<file path="config.mk">
export PLATFORM = asap7
export DESIGN_NAME = alu_mc_core
export DESIGN_NICKNAME = d
export VERILOG_FILES = /design/src/rtl/alu_mc_core.sv
export SDC_FILE = /design/constraint.sdc
export NUM_CORES = 1
export LEC_CHECK = 0
export CORE_MARGIN = 2
export CORE_UTILIZATION = 55
export CORNER = TC
export CTS_CLUSTER_DIAMETER = 25
export DETAILED_ROUTE_END_ITERATION = 16
export DONT_BUFFER_PORTS = 1
export PLACE_DENSITY = 0.7
export SETUP_SLACK_MARGIN = 5.0
export SLEW_MARGIN = 5
export SYNTH_ARGS = -nofsm -noshare
export SYNTH_HDL_FRONTEND = slang
export SYNTH_SLANG_ARGS = --single-unit
</file>
<file path="constraint.sdc">
# times in ps, capacitances in fF
create_clock -name clk -period 760 [get_ports clk]
set_clock_uncertainty 5 [all_clocks]
set_input_delay 38 -clock clk [delete_from_list [all_inputs] [get_ports clk]]
set_output_delay 38 -clock clk [all_outputs]
set_load 10 [all_outputs]
</file>
<file path="src/rtl/alu_mc_core.sv">
// Multi-cycle ALU: single-cycle logic/shift/compare ops plus an iterative unsigned
// restoring divider. Results and flags are held in an output register with valid/ready.
module alu_mc_core #(
  parameter int WIDTH = 16,
  parameter int SHW   = $clog2(WIDTH)
) (
  input  logic             clk,
  input  logic             rst_n,
  input  logic             in_valid,
  output logic             in_ready,
  input  logic [3:0]       opcode,
  input  logic [WIDTH-1:0] input1,
  input  logic [WIDTH-1:0] input2,
  input  logic [SHW-1:0]   shiftValue,
  output logic             out_valid,
  input  logic             out_ready,
  output logic [WIDTH-1:0] result,
  output logic             carryFlag,
  output logic             zeroFlag,
  output logic             overFlowFlag,
  output logic             signFlag,
  output logic             busy
);
  // Handshake: a request is accepted on any rising edge where in_valid & in_ready;
  // a result is consumed on any rising edge where out_valid & out_ready.
  localparam logic [3:0] OP_DIV = 4'd0, OP_SRA = 4'd1, OP_ROR = 4'd2, OP_ROL = 4'd3,
                         OP_SGT = 4'd4, OP_OR = 4'd5, OP_AND = 4'd6, OP_MAX = 4'd7,
                         OP_SLT = 4'd8, OP_SGE = 4'd9, OP_NAND = 4'd10, OP_SLL = 4'd11;
  localparam int CW = $clog2(WIDTH);

  typedef enum logic [0:0] {IDLE, DIV_RUN} state_t;
  state_t state_q, state_d;

  logic [CW-1:0]    cnt_q;
  logic [WIDTH-1:0] quo_q, rem_q, dvs_q;
  logic             accept, div_start, div_last, wr_en;
  logic [WIDTH:0]   shifted, trial;
  logic             take;
  logic [WIDTH-1:0] rem_next, quo_next;
  logic [WIDTH-1:0] op_res, wr_res;
  logic             op_c, op_o, wr_c, wr_o;
  logic signed [WIDTH:0] sra_ext;
  logic [WIDTH:0]   sll_ext;
  logic [SHW-1:0]   rot;

  assign in_ready  = (state_q == IDLE) & (~out_valid | out_ready);
  assign busy      = (state_q == DIV_RUN);
  assign accept    = in_valid & in_ready;
  assign div_start = accept & (opcode == OP_DIV) & (input2 != '0);
  assign div_last  = (state_q == DIV_RUN) & (cnt_q == CW'(WIDTH - 1));
  assign wr_en     = (accept & ~div_start) | div_last;

  always_comb begin
    state_d = state_q;
    case (state_q)
      IDLE:    if (div_start) state_d = DIV_RUN;
      DIV_RUN: if (div_last)  state_d = IDLE;
      default: state_d = IDLE;
    endcase
  end

  always_ff @(posedge clk or negedge rst_n) begin
    if (!rst_n) state_q <= IDLE;
    else        state_q <= state_d;
  end

  // One restoring step: remainder stays below the divisor, so bit WIDTH of trial is the borrow.
  always_comb begin
    shifted  = {rem_q, quo_q[WIDTH-1]};
    trial    = shifted - {1'b0, dvs_q};
    take     = ~trial[WIDTH];
    rem_next = take ? trial[WIDTH-1:0] : shifted[WIDTH-1:0];
    quo_next = {quo_q[WIDTH-2:0], take};
  end

  always_comb begin
    // Extra bit beside the operand catches the last bit shifted out.
    sra_ext = $signed({input1, 1'b0}) >>> shiftValue;
    sll_ext = {1'b0, input1} << shiftValue;
    rot     = SHW'(shiftValue % WIDTH);
    op_res  = '0;
    op_c    = 1'b0;
    op_o    = 1'b0;
    case (opcode)
      OP_DIV:  op_o = 1'b1;
      OP_SRA:  begin op_res = sra_ext[WIDTH:1]; op_c = sra_ext[0]; end
      OP_SLL:  begin op_res = sll_ext[WIDTH-1:0]; op_c = sll_ext[WIDTH]; end
      OP_ROL:  begin
        op_res = (input1 << rot) | (input1 >> (WIDTH - int'(rot)));
        op_c   = (shiftValue != '0) & op_res[0];
      end
      OP_ROR:  begin
        op_res = (input1 >> rot) | (input1 << (WIDTH - int'(rot)));
        op_c   = (shiftValue != '0) & op_res[WIDTH-1];
      end
      OP_SGT:  op_res = WIDTH'($signed(input1) >  $signed(input2));
      OP_SLT:  op_res = WIDTH'($signed(input1) <  $signed(input2));
      OP_SGE:  op_res = WIDTH'($signed(input1) >= $signed(input2));
      OP_OR:   op_res = input1 | input2;
      OP_AND:  op_res = input1 & input2;
      OP_NAND: op_res = ~(input1 & input2);
      OP_MAX:  op_res = (input1 > input2) ? input1 : input2;
      default: op_res = '0;
    endcase
    wr_res = div_last ? quo_next : op_res;
    wr_c   = div_last ? 1'b0 : op_c;
    wr_o   = div_last ? 1'b0 : op_o;
  end

  always_ff @(posedge clk or negedge rst_n) begin
    if (!rst_n) begin
      cnt_q        <= '0;
      quo_q        <= '0;
      rem_q        <= '0;
      dvs_q        <= '0;
      out_valid    <= 1'b0;
      result       <= '0;
      carryFlag    <= 1'b0;
      zeroFlag     <= 1'b0;
      overFlowFlag <= 1'b0;
      signFlag     <= 1'b0;
    end else begin
      if (div_start) begin
        cnt_q <= '0;
        quo_q <= input1;
        rem_q <= '0;
        dvs_q <= input2;
      end else if (state_q == DIV_RUN) begin
        cnt_q <= cnt_q + CW'(1);
        quo_q <= quo_next;
        rem_q <= rem_next;
      end
      if (wr_en) begin
        out_valid    <= 1'b1;
        result       <= wr_res;
        carryFlag    <= wr_c;
        zeroFlag     <= (wr_res == '0);
        overFlowFlag <= wr_o;
        signFlag     <= wr_res[WIDTH-1];
      end else if (out_ready) begin
        out_valid <= 1'b0;
      end
    end
  end
endmodule

</file>
<file path="asap7_excerpts/config.mk">
# Excerpt of asap7/config.mk
# The design's config.mk overrides what is set with ?=.
export DONT_USE_CELLS          = *x1p*_ASAP7* *xp*_ASAP7*
export DONT_USE_CELLS          += SDF* ICG*
export IO_PLACER_H             ?= M4
export IO_PLACER_V             ?= M5
export PLACE_DENSITY ?= 0.60
export MIN_ROUTING_LAYER       ?= M2
export MIN_CLK_ROUTING_LAYER   ?= M4
export MAX_ROUTING_LAYER       ?= M7
</file>
<file path="asap7_excerpts/tech.lef">
# Excerpt of asap7/lef/asap7_tech_1x_201209.lef
LAYER M1
  TYPE ROUTING ;
  DIRECTION VERTICAL ;
  PITCH 0.036 ;
  WIDTH 0.018 ;
END M1
LAYER M2
  TYPE ROUTING ;
  DIRECTION HORIZONTAL ;
  WIDTH 0.018 ;
  PITCH 0.045 0.036 ;
END M2
LAYER M3
  TYPE ROUTING ;
  DIRECTION VERTICAL ;
  PITCH 0.036 ;
  WIDTH 0.018 ;
END M3
LAYER M4
  TYPE ROUTING ;
  DIRECTION HORIZONTAL ;
  PITCH 0.048 ;
  WIDTH 0.024 ;
END M4
LAYER M5
  TYPE ROUTING ;
  DIRECTION VERTICAL ;
  PITCH 0.048 ;
  WIDTH 0.024 ;
END M5
LAYER M6
  TYPE ROUTING ;
  DIRECTION HORIZONTAL ;
  PITCH 0.064 ;
  WIDTH 0.032 ;
END M6
LAYER M7
  TYPE ROUTING ;
  DIRECTION VERTICAL ;
  PITCH 0.064 ;
  WIDTH 0.032 ;
  TYPE ROUTING ;
  DIRECTION VERTICAL ;
END M7
# Excerpt of asap7/lef/asap7sc7p5t_28_R_1x_220121a.lef
SITE asap7sc7p5t
  CLASS CORE ;
  SIZE 0.054 BY 0.270 ;
END asap7sc7p5t
</file>
<file path="asap7_excerpts/setRC.tcl">
# Excerpt of asap7/setRC.tcl
# kohm/um and fF/um, for estimates until the routed wires are extracted.
set_layer_rc -layer M2 -resistance 4.62311E-02 -capacitance 1.84542E-01
set_layer_rc -layer M3 -resistance 3.63251E-02 -capacitance 1.53955E-01
set_layer_rc -layer M4 -resistance 2.03083E-02 -capacitance 1.89434E-01
set_layer_rc -layer M5 -resistance 1.93005E-02 -capacitance 1.71593E-01
set_layer_rc -layer M6 -resistance 1.18619E-02 -capacitance 1.76146E-01
set_layer_rc -layer M7 -resistance 1.25311E-02 -capacitance 1.47030E-01
set_wire_rc -signal -resistance 3.23151E-02 -capacitance 1.73323E-01
set_wire_rc -clock -resistance 5.13971E-02 -capacitance 1.44549E-01
</file>
<file path="asap7_excerpts/cells.lib">
/* An excerpt, not the whole library; the values are those that the flow read. It holds, for a
   selection of cell families, the type with the most instances after synthesis of run 1. Some cells
   of the worst setup path after layout of run 1 are included. Delay tables are given for some arcs
   of that path. Further tables are examples, with their first few index points only. Units and
   nominal conditions, the same in each file, are given once. Other cells, attributes and tables are
   omitted. */
/* asap7/lib/NLDM/asap7sc7p5t_AO_RVT_TT_nldm_211120.lib.gz */
library (asap7sc7p5t_AO_RVT_TT_nldm_211120) {
  delay_model : table_lookup;
  capacitive_load_unit (1,ff);
  leakage_power_unit : "1pW";
  time_unit : "1ps";
  voltage_unit : "1V";
  nom_temperature : 25;
  nom_voltage : 0.7;
  operating_conditions (PVT_0P7V_25C) {
    process : 1;
    temperature : 25;
    voltage : 0.7;
  }
  cell (AO21x1_ASAP7_75t_R) {
    area : 0.08748;
    leakage_power () {
      value : 121.333;
    }
    pin (Y) {
      direction : output;
      function : "(A1 * A2) + (B)";
    }
    pin (A1) {
      direction : input;
      capacitance : 0.556025;
      rise_capacitance : 0.556025;
      fall_capacitance : 0.547479;
    }
    pin (A2) {
      direction : input;
      capacitance : 0.57002;
      rise_capacitance : 0.57002;
      fall_capacitance : 0.56961;
    }
    pin (B) {
      direction : input;
      capacitance : 0.570737;
      rise_capacitance : 0.56451;
      fall_capacitance : 0.570737;
    }
  }
}
/* asap7/lib/NLDM/asap7sc7p5t_INVBUF_RVT_TT_nldm_220122.lib.gz */
library (asap7sc7p5t_INVBUF_RVT_TT_nldm_211120) {
  lu_table_template (delay_template_7x7_x1) {
    variable_1 : input_net_transition;
    variable_2 : total_output_net_capacitance;
  }
  cell (BUFx3_ASAP7_75t_R) {
    area : 0.08748;
    pin (Y) {
      direction : output;
      function : "A";
      timing () {
        related_pin : "A";
        timing_sense : positive_unate;
        timing_type : combinational;
        cell_fall (delay_template_7x7_x1) {
          index_1 ("5, 10, 20, 40, 80, 160, 320");
          index_2 ("1.44, 2.88, 5.76, 11.52, 23.04, 46.08, 92.16");
          values ( \
            "16.6395, 18.8667, 22.6254, 29.2754, 41.9648, 67.0208, 116.975", \
            "18.3329, 20.5664, 24.3236, 30.9962, 43.6936, 68.7655, 118.733", \
            "22.0225, 24.2364, 27.9728, 34.4761, 47.1618, 72.2073, 122.171", \
            "28.2286, 30.5576, 34.4179, 41.1153, 53.6814, 78.6843, 128.637", \
            "36.802, 39.3076, 43.3931, 50.3196, 63.009, 88.0221, 137.98", \
            "48.5232, 51.374, 55.7983, 62.9923, 75.8811, 100.929, 150.946", \
            "64.3952, 67.6884, 72.6856, 80.5673, 93.6845, 118.575, 168.232" \
          );
        }
      }
    }
    pin (A) {
      direction : input;
      capacitance : 0.62959;
      rise_capacitance : 0.62959;
      fall_capacitance : 0.629566;
    }
  }
  cell (INVx1_ASAP7_75t_R) {
    area : 0.04374;
    leakage_power () {
      value : 51.1588;
    }
    pin (Y) {
      direction : output;
      function : "!A";
    }
    pin (A) {
      direction : input;
      capacitance : 0.619928;
      rise_capacitance : 0.619928;
      fall_capacitance : 0.619647;
    }
  }
}
/* asap7/lib/NLDM/asap7sc7p5t_OA_RVT_TT_nldm_211120.lib.gz */
library (asap7sc7p5t_OA_RVT_TT_nldm_211120) {
  power_lut_template (power_template_7x7_x1) {
    variable_1 : input_transition_time;
    variable_2 : total_output_net_capacitance;
  }
  cell (OA211x2_ASAP7_75t_R) {
    area : 0.11664;
    leakage_power () {
      value : 158.446;
    }
    pin (Y) {
      direction : output;
      function : "(A1 * B * C) + (A2 * B * C)";
      internal_power () {
        related_pin : "C";
        when : "(!A1 * A2 * B)";
        rise_power (power_template_7x7_x1) {
          index_1 ("5, 10, 20");
          index_2 ("1.44, 2.88, 5.76");
          values ( \
            "0.182451, 0.188444, 0.196101", \
            "0.18054, 0.186668, 0.194851", \
            "0.179179, 0.184837, 0.192528" \
          );
        }
      }
    }
    pin (A1) {
      direction : input;
      capacitance : 0.488092;
      rise_capacitance : 0.483123;
      fall_capacitance : 0.488092;
    }
    pin (A2) {
      direction : input;
      capacitance : 0.516908;
      rise_capacitance : 0.516651;
      fall_capacitance : 0.516908;
    }
    pin (B) {
      direction : input;
      capacitance : 0.393812;
      rise_capacitance : 0.393812;
      fall_capacitance : 0.387549;
    }
    pin (C) {
      direction : input;
      capacitance : 0.404454;
      rise_capacitance : 0.404454;
      fall_capacitance : 0.395856;
    }
  }
}
/* asap7/lib/NLDM/asap7sc7p5t_SIMPLE_RVT_TT_nldm_211120.lib.gz */
library (asap7sc7p5t_SIMPLE_RVT_TT_nldm_211120) {
  lu_table_template (delay_template_7x7_x1) {
    variable_1 : input_net_transition;
    variable_2 : total_output_net_capacitance;
  }
  cell (AND2x2_ASAP7_75t_R) {
    area : 0.08748;
    pin (Y) {
      direction : output;
      function : "(A * B)";
      timing () {
        related_pin : "A";
        timing_sense : positive_unate;
        timing_type : combinational;
        cell_fall (delay_template_7x7_x1) {
          index_1 ("5, 10, 20, 40, 80, 160, 320");
          index_2 ("1.44, 2.88, 5.76, 11.52, 23.04, 46.08, 92.16");
          values ( \
            "19.9919, 23.1239, 28.4419, 38.1415, 57.0317, 94.551, 169.473", \
            "21.725, 24.9537, 30.1952, 40.002, 58.8645, 96.4032, 171.287", \
            "25.4196, 28.5315, 33.8085, 43.554, 62.4467, 99.9708, 174.893", \
            "32.0602, 35.2617, 40.5906, 50.3558, 69.2527, 106.786, 181.715", \
            "42.0096, 45.4473, 51.0381, 60.9304, 79.8153, 117.313, 192.227", \
            "56.0245, 59.8294, 65.762, 75.786, 94.7709, 132.358, 207.182", \
            "75.3548, 79.7091, 86.2756, 96.7841, 115.751, 153.2, 228.1" \
          );
        }
      }
    }
    pin (A) {
      direction : input;
      capacitance : 0.483326;
      rise_capacitance : 0.483326;
      fall_capacitance : 0.470103;
    }
    pin (B) {
      direction : input;
      capacitance : 0.526322;
      rise_capacitance : 0.526025;
      fall_capacitance : 0.526322;
    }
  }
  cell (OR3x1_ASAP7_75t_R) {
    area : 0.08748;
    leakage_power () {
      value : 98.7865;
    }
    pin (Y) {
      direction : output;
      function : "(A) + (B) + (C)";
    }
    pin (A) {
      direction : input;
      capacitance : 0.591509;
      rise_capacitance : 0.591509;
      fall_capacitance : 0.589412;
    }
    pin (B) {
      direction : input;
      capacitance : 0.553062;
      rise_capacitance : 0.541743;
      fall_capacitance : 0.553062;
    }
    pin (C) {
      direction : input;
      capacitance : 0.553348;
      rise_capacitance : 0.540973;
      fall_capacitance : 0.553348;
    }
  }
  cell (OR4x1_ASAP7_75t_R) {
    area : 0.10206;
    pin (Y) {
      direction : output;
      function : "(A) + (B) + (C) + (D)";
      timing () {
        related_pin : "D";
        timing_sense : positive_unate;
        timing_type : combinational;
        cell_fall (delay_template_7x7_x1) {
          index_1 ("5, 10, 20, 40, 80, 160, 320");
          index_2 ("0.72, 1.44, 2.88, 5.76, 11.52, 23.04, 46.08");
          values ( \
            "36.674, 40.7448, 47.3437, 58.3922, 78.1093, 115.792, 190.54", \
            "37.6846, 41.7428, 48.3407, 59.393, 79.099, 116.809, 191.546", \
            "39.549, 43.6281, 50.2253, 61.2706, 80.98, 118.685, 193.412", \
            "42.9612, 47.0284, 53.5922, 64.6341, 84.3385, 122.039, 196.768", \
            "47.8582, 52.0525, 58.8766, 70.0989, 89.9795, 127.712, 202.461", \
            "54.7942, 59.236, 66.3184, 77.8726, 98.0583, 136.125, 210.858", \
            "65.7483, 70.5089, 78.165, 90.1969, 110.737, 148.931, 224.166" \
          );
        }
      }
    }
    pin (A) {
      direction : input;
      capacitance : 0.596175;
      rise_capacitance : 0.596175;
      fall_capacitance : 0.592498;
    }
    pin (B) {
      direction : input;
      capacitance : 0.551855;
      rise_capacitance : 0.541074;
      fall_capacitance : 0.551855;
    }
    pin (C) {
      direction : input;
      capacitance : 0.547777;
      rise_capacitance : 0.537029;
      fall_capacitance : 0.547777;
    }
    pin (D) {
      direction : input;
      capacitance : 0.567232;
      rise_capacitance : 0.554792;
      fall_capacitance : 0.567232;
    }
  }
}
</file>
# Use of the excerpt's cells after synthesis of run 1
[synth_cells_by_type]
columns = ["lib_cell", "count", "area_um2"]
rows = [
  ["INVx1", 101, 4.418],
  ["AO21x1", 96, 8.398],
  ["OA211x2", 83, 9.681],
  ["OR3x1", 81, 7.086],
  ["AND2x2", 65, 5.686],
  ["OR4x1", 18, 1.837],
  ["BUFx3", 13, 1.137],
  ["types not in the excerpt (43)", 687, 99.129],
  ["all cells", 1144, 137.373],
]

# Worst setup path after layout of run 1, arc by arc
# With extracted wires. A load is pins plus wire; the timer also models wire resistance, so a delay can differ from the table's value at that load.
[layout_path_start]
path_type = "flip-flop to flip-flop"
launch_clock_arrival_ps = 63.7
[layout_arcs]
columns = ["lib_cell", "pins", "edge_in_out", "input_wire_delay_ps", "input_transition_ps", "output_load_fF", "arc_delay_ps", "out_arrival_ps"]
rows = [
  ["DFFASRHQNx1", "CLK -> QN", "rise -> fall", 0.0, 23.7, 2.37, 70.1, 133.7],
  ["AND2x2", "A -> Y", "fall -> fall", 0.2, 35.1, 1.72, 31.0, 164.9],
  ["MAJx2", "C -> Y", "fall -> fall", 0.1, 11.6, 2.30, 31.2, 196.3],
  ["MAJx2", "C -> Y", "fall -> fall", 0.3, 15.6, 1.61, 30.7, 227.2],
  ["FAx1", "CI -> CON", "fall -> rise", 0.1, 13.6, 2.16, 32.6, 260.0],
  ["MAJx2", "B -> Y", "rise -> rise", 0.2, 60.4, 1.60, 39.3, 299.5],
  ["AO221x1", "B2 -> Y", "rise -> rise", 0.1, 14.4, 2.02, 31.2, 330.8],
  ["OA211x2", "B -> Y", "rise -> rise", 0.3, 25.1, 3.18, 36.5, 367.6],
  ["NOR3x1", "A -> Y", "rise -> fall", 0.3, 22.1, 0.57, 12.8, 380.8],
  ["AO221x1", "C -> Y", "fall -> fall", 0.0, 14.9, 2.66, 40.3, 421.1],
  ["OA211x2", "B -> Y", "fall -> fall", 0.2, 25.6, 2.02, 43.8, 465.1],
  ["OR3x1", "A -> Y", "fall -> fall", 0.1, 17.5, 3.80, 41.6, 506.8],
  ["BUFx3", "A -> Y", "fall -> fall", 0.2, 33.6, 21.92, 46.3, 553.3],
  ["OR4x1", "D -> Y", "fall -> fall", 4.5, 61.8, 1.65, 50.7, 608.5],
  ["XNOR2x1", "B -> Y", "fall -> rise", 0.1, 21.5, 0.52, 13.3, 621.9],
  ["AO22x1", "B1 -> Y", "rise -> rise", 0.0, 20.5, 0.62, 23.4, 645.4],
]
[layout_capture]
arrival_time_ps = 645.4
required_time_ps = 803.7
setup_slack_ps = 158.3

==> results of run 1 <==
[sequential cells by signal, summed over array words and instances, names as in the netlist, 4 cells and up]
name,cells
dvs_q,16
rem_q,16
result,16
cnt_q,4
quo_q,16
[cells by family after synthesis]
kind of cell,share of synthesized area [%]
AO/OA/AOI/OAI,39.89
AND/OR/NAND/NOR,24.58
buffers and inverters,10.13
flip-flops,20.14
XOR/XNOR,3.693
adder cells (fa/ha/maj),1.539
other,0.03184
[per-layer routing]
| metal | share of wire [%] | vias to the layer above | wire [µm] |
|---|---|---|---|
| M1 | - | 4189 | - |
| M2 | 31 | 6555 | 1236 |
| M3 | 47 | 1194 | 1870 |
| M4 | 18 | 139 | 735 |
| M5 | 3.6 | 8 | 145 |
| M6 | 0.23 | 0 | 9 |
| M7 | 0 | - | 0 |
[synthesized netlist by cell type, types with 19 or more instances]
master	instances	area share (%)
AO221x1	49	5.2
DFFASRHQNx1	73	20
INVx1	101	3.2
OAI21x1	35	3.0
AO22x1	19	1.8
OR3x1	81	5.2
AOI21x1	33	2.8
OA211x2	83	7.0
AND3x1	35	2.2
NOR2x1	47	3.0
OA21x2	38	2.8
AO21x1	96	6.1
NAND2x1	71	4.5
AND2x2	65	4.1
BUFx2	76	4.0
[layout make-up]
| cell class | instances | area share, % |
|---|---|---|
| multi-input combinational | 856 | 67.95 |
| sequential | 73 | 19.64 |
| inverter | 107 | 3.414 |
| timing repair buffer | 57 | 3.063 |
| tap | 114 | 2.359 |
| tie | 73 | 2.266 |
| clock buffer | 11 | 0.8484 |
| clock inverter | 5 | 0.4656 |
[per-stage QoR]
step | hold WS [ps] | utilization (%)
after floorplan | 11.84 | -
after global placement | 13.57 | 55.86
after detailed placement | 13.47 | 55.86
after CTS | 1.035 | 58.21
after global routing | 0.6706 | 58.27
final | 3.486 | 58.27
[how the worst min path moves through the flow]
stage	from	to	slack, ps	depth (start not counted)
3_3_place_gp	rst_n	result[3]$_DFFE_PN0P_	14	0
2_1_floorplan	rst_n	busy$_DFF_PN0_	12	0
3_5_place_dp	rst_n	result[3]$_DFFE_PN0P_	13	0
5_1_grt	input1[8]	quo_q[8]$_DFFE_PN0P_	0.7	3
6_report	opcode[0]	result[0]$_DFFE_PN0P_	3	4
4_1_cts	input2[3]	dvs_q[3]$_DFFE_PN0P_	1	3
[worst max-delay path, delay by kind of cell (launching register included)]
family / cells / cell delay, ps
xor+xnor: 1 / 13
compound gates: 5 / 175
simple gates: 4 / 136
buf+inv: 1 / 46
fa+ha+maj: 4 / 134
flops: 1 / 70
[power groups by stage]
| stage | logic (W) | registers [W] | clock network (W) |
|---|---|---|---|
| final | 0.000585 | 0.000224 | 0.0000768 |
| after global routing | 0.000607 | 0.000227 | 0.0000807 |
| after global placement | 0.000559 | 0.000226 | 0 |
| after detailed placement | 0.000564 | 0.000226 | 0 |
| after CTS | 0.000582 | 0.000223 | 0.0000773 |
| after floorplan | 0.000552 | 0.000212 | 0 |
==> impl_metrics.toml, run 1 <==
[routing]
drt_pass1_iterations = 5
drc = 0
ant_nets = 0
drt-wirelength-per-cell_um = 3.084
drtIter0Drc = 477
drt-total-wl_mm = 3.997
viasPerCell = 9.325
num_vias = 12085

[placed_design]
place_ws_ps = 157.3
dpl_cell_area_um2 = 135.1
place.port_buffers = 0
dpl.cell_count = 1227
place_hpwl_mm = 2.820
routabilityCongestion = 0.6718

[pwr]
p_leak_nw = 96.72
power_frac_seq_pct = 25.2
p_total_w = 0.0008858
swShare_pct = 47.69
p_clk_share_pct = 8.7
power.internal_w = 0.0004633
power.density_nw_per_um2 = 6286
vdd_drop_max_uv = 7171
netSwitchingPower_w = 0.0004224
comb_power_share_pct = 66.1

[floorplan]
dieArea_um2 = 392.2
rows = 57
start_util_pct = 56.80
fp.dieH_um = 19.80
core_um2 = 241.8
ios = 67
die_w_um = 19.80

[synth]
ys_types = 50
ys.flop_type = "DFFASRHQNx1"
ys_seq_area_share_pct = 20.14
synth_seq_cells = 73
postSynth.asyncResetShare_pct = 100.0
synth_cells = 1144
ys.warnings.count = 1
netlist_area_um2 = 137.4
avgSynthCellArea_um2 = 0.1201

[global_route]
use_m4_pct = 5.308
grt_max_degree = 93
grt_first_pass_wirelength_mm = 5.820
overflow = 0
grt.total_usage_pct = 11.81
grt_pass1_vias = 10028
m3_usage_pct = 23.14
grt_use_m2_pct = 26.38
grt-busiest-layer = "M2"

[worst_setup_path]
r2r_start = "quo_q[15]$_DFFE_PN0P_"
endpoint = "rem_q[10]$_DFFE_PN0P_"
endpoint_kind = "flip-flop"
worstPathArrival_ps = 645
start_kind = "flip-flop"
r2r-end = "rem_q[10]$_DFFE_PN0P_"
reg2regPathDepth = 15
worstPathCellList = "AND2x2 > MAJx2 > MAJx2 > FAx1 > MAJx2 > AO221x1 > OA211x2 > NOR3x1 > AO221x1 > OA211x2 > OR3x1 > BUFx3 > OR4x1 > XNOR2x1 > AO22x1"
crit_type = "flip-flop to flip-flop"
cpPeakStageDelay_ps = 70
required_ps = 804
crit_top_cell = "MAJx2"
ff2ff_setup_slack_ps = 158
critPathLaunch = "quo_q[15]$_DFFE_PN0P_"
path_max_fanout = 23
crit_slowest_cell = "DFFASRHQNx1"

[cells_and_area]
n_antenna_cell = 0
multiInputGateArea_um2 = 95.75
final_common_cell = "INVx1"
area_growth_pct = 2.579
num-fill-cells = 1361
fin_nets = 1223
drive_above_1_share_pct = 31.22
layout.area.seq_um2 = 27.67
layout_common_cells = "INVx1 (101), AO21x1 (96), OA211x2 (83)"
fin_area_um2 = 140.9
stdcell_count = 1296

[timing]
worstMarginPinSlew_ps = 256.0
fmax_mhz = 1662
setup_violations = 0
slew_viol_final = 0
rsz0062_at_grt = "false"
period_share_pct = 79.17
layout_min_cycle_time_ps = 601.7
hold_viol = 0
setup_tns_ps = 0
timing.final.ws_setup_ps = 158.3
slew_headroom_pct = 19.99

[clock_tree]
clockBufferDepth = 2
h-tree-depth = 3
clkTransAtPathRegs_ps = 25
cts_tree = "done"
insertion_delay_ps = 67
cts_setup_buffers = 0
cts_hold_buf = 51
cts_root_buffer = "BUFx4"
numCtsBuffers = 9
cts.sinks = 73

[worst_hold_path]
hp-class = "input pin to flip-flop"

[flow_run]
cap_violations = 0

[run_status]
status = "complete, no violations"
(Power assumes the default switching activity.)
==> inputs of run 2 (changes only) <==
==> constraint.sdc (replaced) <==
# times in ps, capacitances in fF
create_clock -name clk -period 620 [get_ports clk]
set_clock_uncertainty 5 [all_clocks]
set_input_delay 31 -clock clk [delete_from_list [all_inputs] [get_ports clk]]
set_output_delay 31 -clock clk [all_outputs]
set_load 10 [all_outputs]
==> impl_metrics.toml, run 2 (same netlist as run 1, synthesis figures left out) <==
[run_status]
status = "complete, no violations"

[routing]
drtIter0Drc = 489
viasPerCell = 9.184
drt_pass1_iterations = 6
num_vias = 12206
drc = 0
drt-wirelength-per-cell_um = 3.047
ant_nets = 0
drt-total-wl_mm = 4.050

[worst_setup_path]
endpoint_kind = "flip-flop"
path_max_fanout = 17
worstPathArrival_ps = 650
crit_type = "flip-flop to flip-flop"
start_kind = "flip-flop"
required_ps = 677

[floorplan]
core_um2 = 241.8
die_w_um = 19.80
start_util_pct = 56.80
dieArea_um2 = 392.2
ios = 67
fp.dieH_um = 19.80
rows = 57

[timing]
setup_violations = 0
fmax_mhz = 1684
rsz0062_at_grt = "false"
worstMarginPinSlew_ps = 194.3
hold_viol = 0
layout_min_cycle_time_ps = 593.8
period_share_pct = 95.77
timing.final.ws_setup_ps = 26.22
slew_viol_final = 0
slew_headroom_pct = 39.27
setup_tns_ps = 0

[cells_and_area]
drive_above_1_share_pct = 33.17
final_common_cell = "INVx1"
layout_common_cells = "INVx1 (101), AO21x1 (96), OA211x2 (83)"
fin_area_um2 = 143.4
fin_nets = 1256
post-route-util_pct = 59.28
area_growth_pct = 4.352
n_antenna_cell = 0
stdcell_count = 1329

[worst_hold_path]
hp-class = "input pin to flip-flop"

[pwr]
p_leak_nw = 100.1
vdd_drop_max_uv = 5519
power.density_nw_per_um2 = 7596

[placed_design]
place.port_buffers = 0
routabilityCongestion = 0.6912
place_hpwl_mm = 2.856
place_ws_ps = 17.78
dpl.cell_count = 1231
dpl_cell_area_um2 = 135.4

[clock_tree]
insertion_delay_ps = 66
cts_root_buffer = "BUFx4"
numCtsBuffers = 9
cts.sinks = 73
clockBufferDepth = 2
h-tree-depth = 3
cts_setup_buffers = 0
clkTransAtPathRegs_ps = 25
cts_tree = "done"

[global_route]
overflow = 0
grt_max_degree = 93
grt.total_usage_pct = 11.98
grt_pass1_vias = 10232
grt_first_pass_wirelength_mm = 5.908

[flow_run]
cap_violations = 0
==> run 2: cell count changes in the layout (fill, tap and decap cells not counted), sizes merged <==
cell and change:
BUF +32, INV +1
==> run 2: per-stage QoR <==
stage	hold WS [ps]	power [W]
6_report	2.096	0.001089
5_1_grt	0.009492	0.001124
4_1_cts	0.2028	0.001081
3_5_place_dp	6.511	0.0009740
3_3_place_gp	6.566	0.0009680
2_1_floorplan	4.837	0.0009368
==> run 2: layout make-up <==
type	count	area, µm²
fill	1355	98.49
inverter	107	4.811
sequential	73	27.67
timing repair buffer	90	6.882
clock inverter	6	0.7144
multi-input combinational	856	95.76
tap	114	3.324
clock buffer	10	0.9914
tie	73	3.193
==> run 2: path summary, 6_finish.rpt <==
| check | cells past startpoint | end | startpoint | slack, ps |
|---|---|---|---|---|
| worst max-delay path | 15 | rem_q[3]$_DFFE_PN0P_ | quo_q[15]$_DFFE_PN0P_ | 26 |
| worst min-delay path | 3 | quo_q[14]$_DFFE_PN0P_ | input1[14] | 2 |
| worst max register to register | 15 | rem_q[3]$_DFFE_PN0P_ | quo_q[15]$_DFFE_PN0P_ | 26 |
| worst min register to register | 1 | result[7]$_DFFE_PN0P_ | result[7]$_DFFE_PN0P_ | 50 |
| max in group asynchronous | 4 | dvs_q[2]$_DFFE_PN0P_ | rst_n | 540 |
| min in group asynchronous | 4 | result[3]$_DFFE_PN0P_ | rst_n | 10 |
==> run 2: repair_timing <==
item	in CTS	in global routing
endpoints found under the hold margin	111	21
endpoints found under the setup margin	0	8
hold buffers	71	11
==> run 2: worst max-delay path, cell delays in order (launching register included) <==
cell	delay (ps)
DFFASRHQNx1	72
AND2x2	32
MAJx2	32
MAJx2	31
FAx1	33
MAJx2	40
AO221x1	31
OA211x2	37
NOR3x1	13
AO221x1	41
OA211x2	45
OR3x2	55
BUFx3	46
AND2x2	30
AO21x1	21
AO21x1	21
==> run 2: routing by layer <==
layer	wire, µm	track usage, %
M3	1918	23.69
M6	6	0.1713
M5	131	2.537
M2	1219	26.42
M7	0	0.07250
M4	774	5.657
==> run 2: where the power goes <==
part / internal [W] / switching [W] / leakage [nW]
combinational: 0.000322 / 0.000409 / 86.6
sequential: 0.000212 / 0.0000580 / 11.9
clock: 0.0000325 / 0.0000551 / 1.72
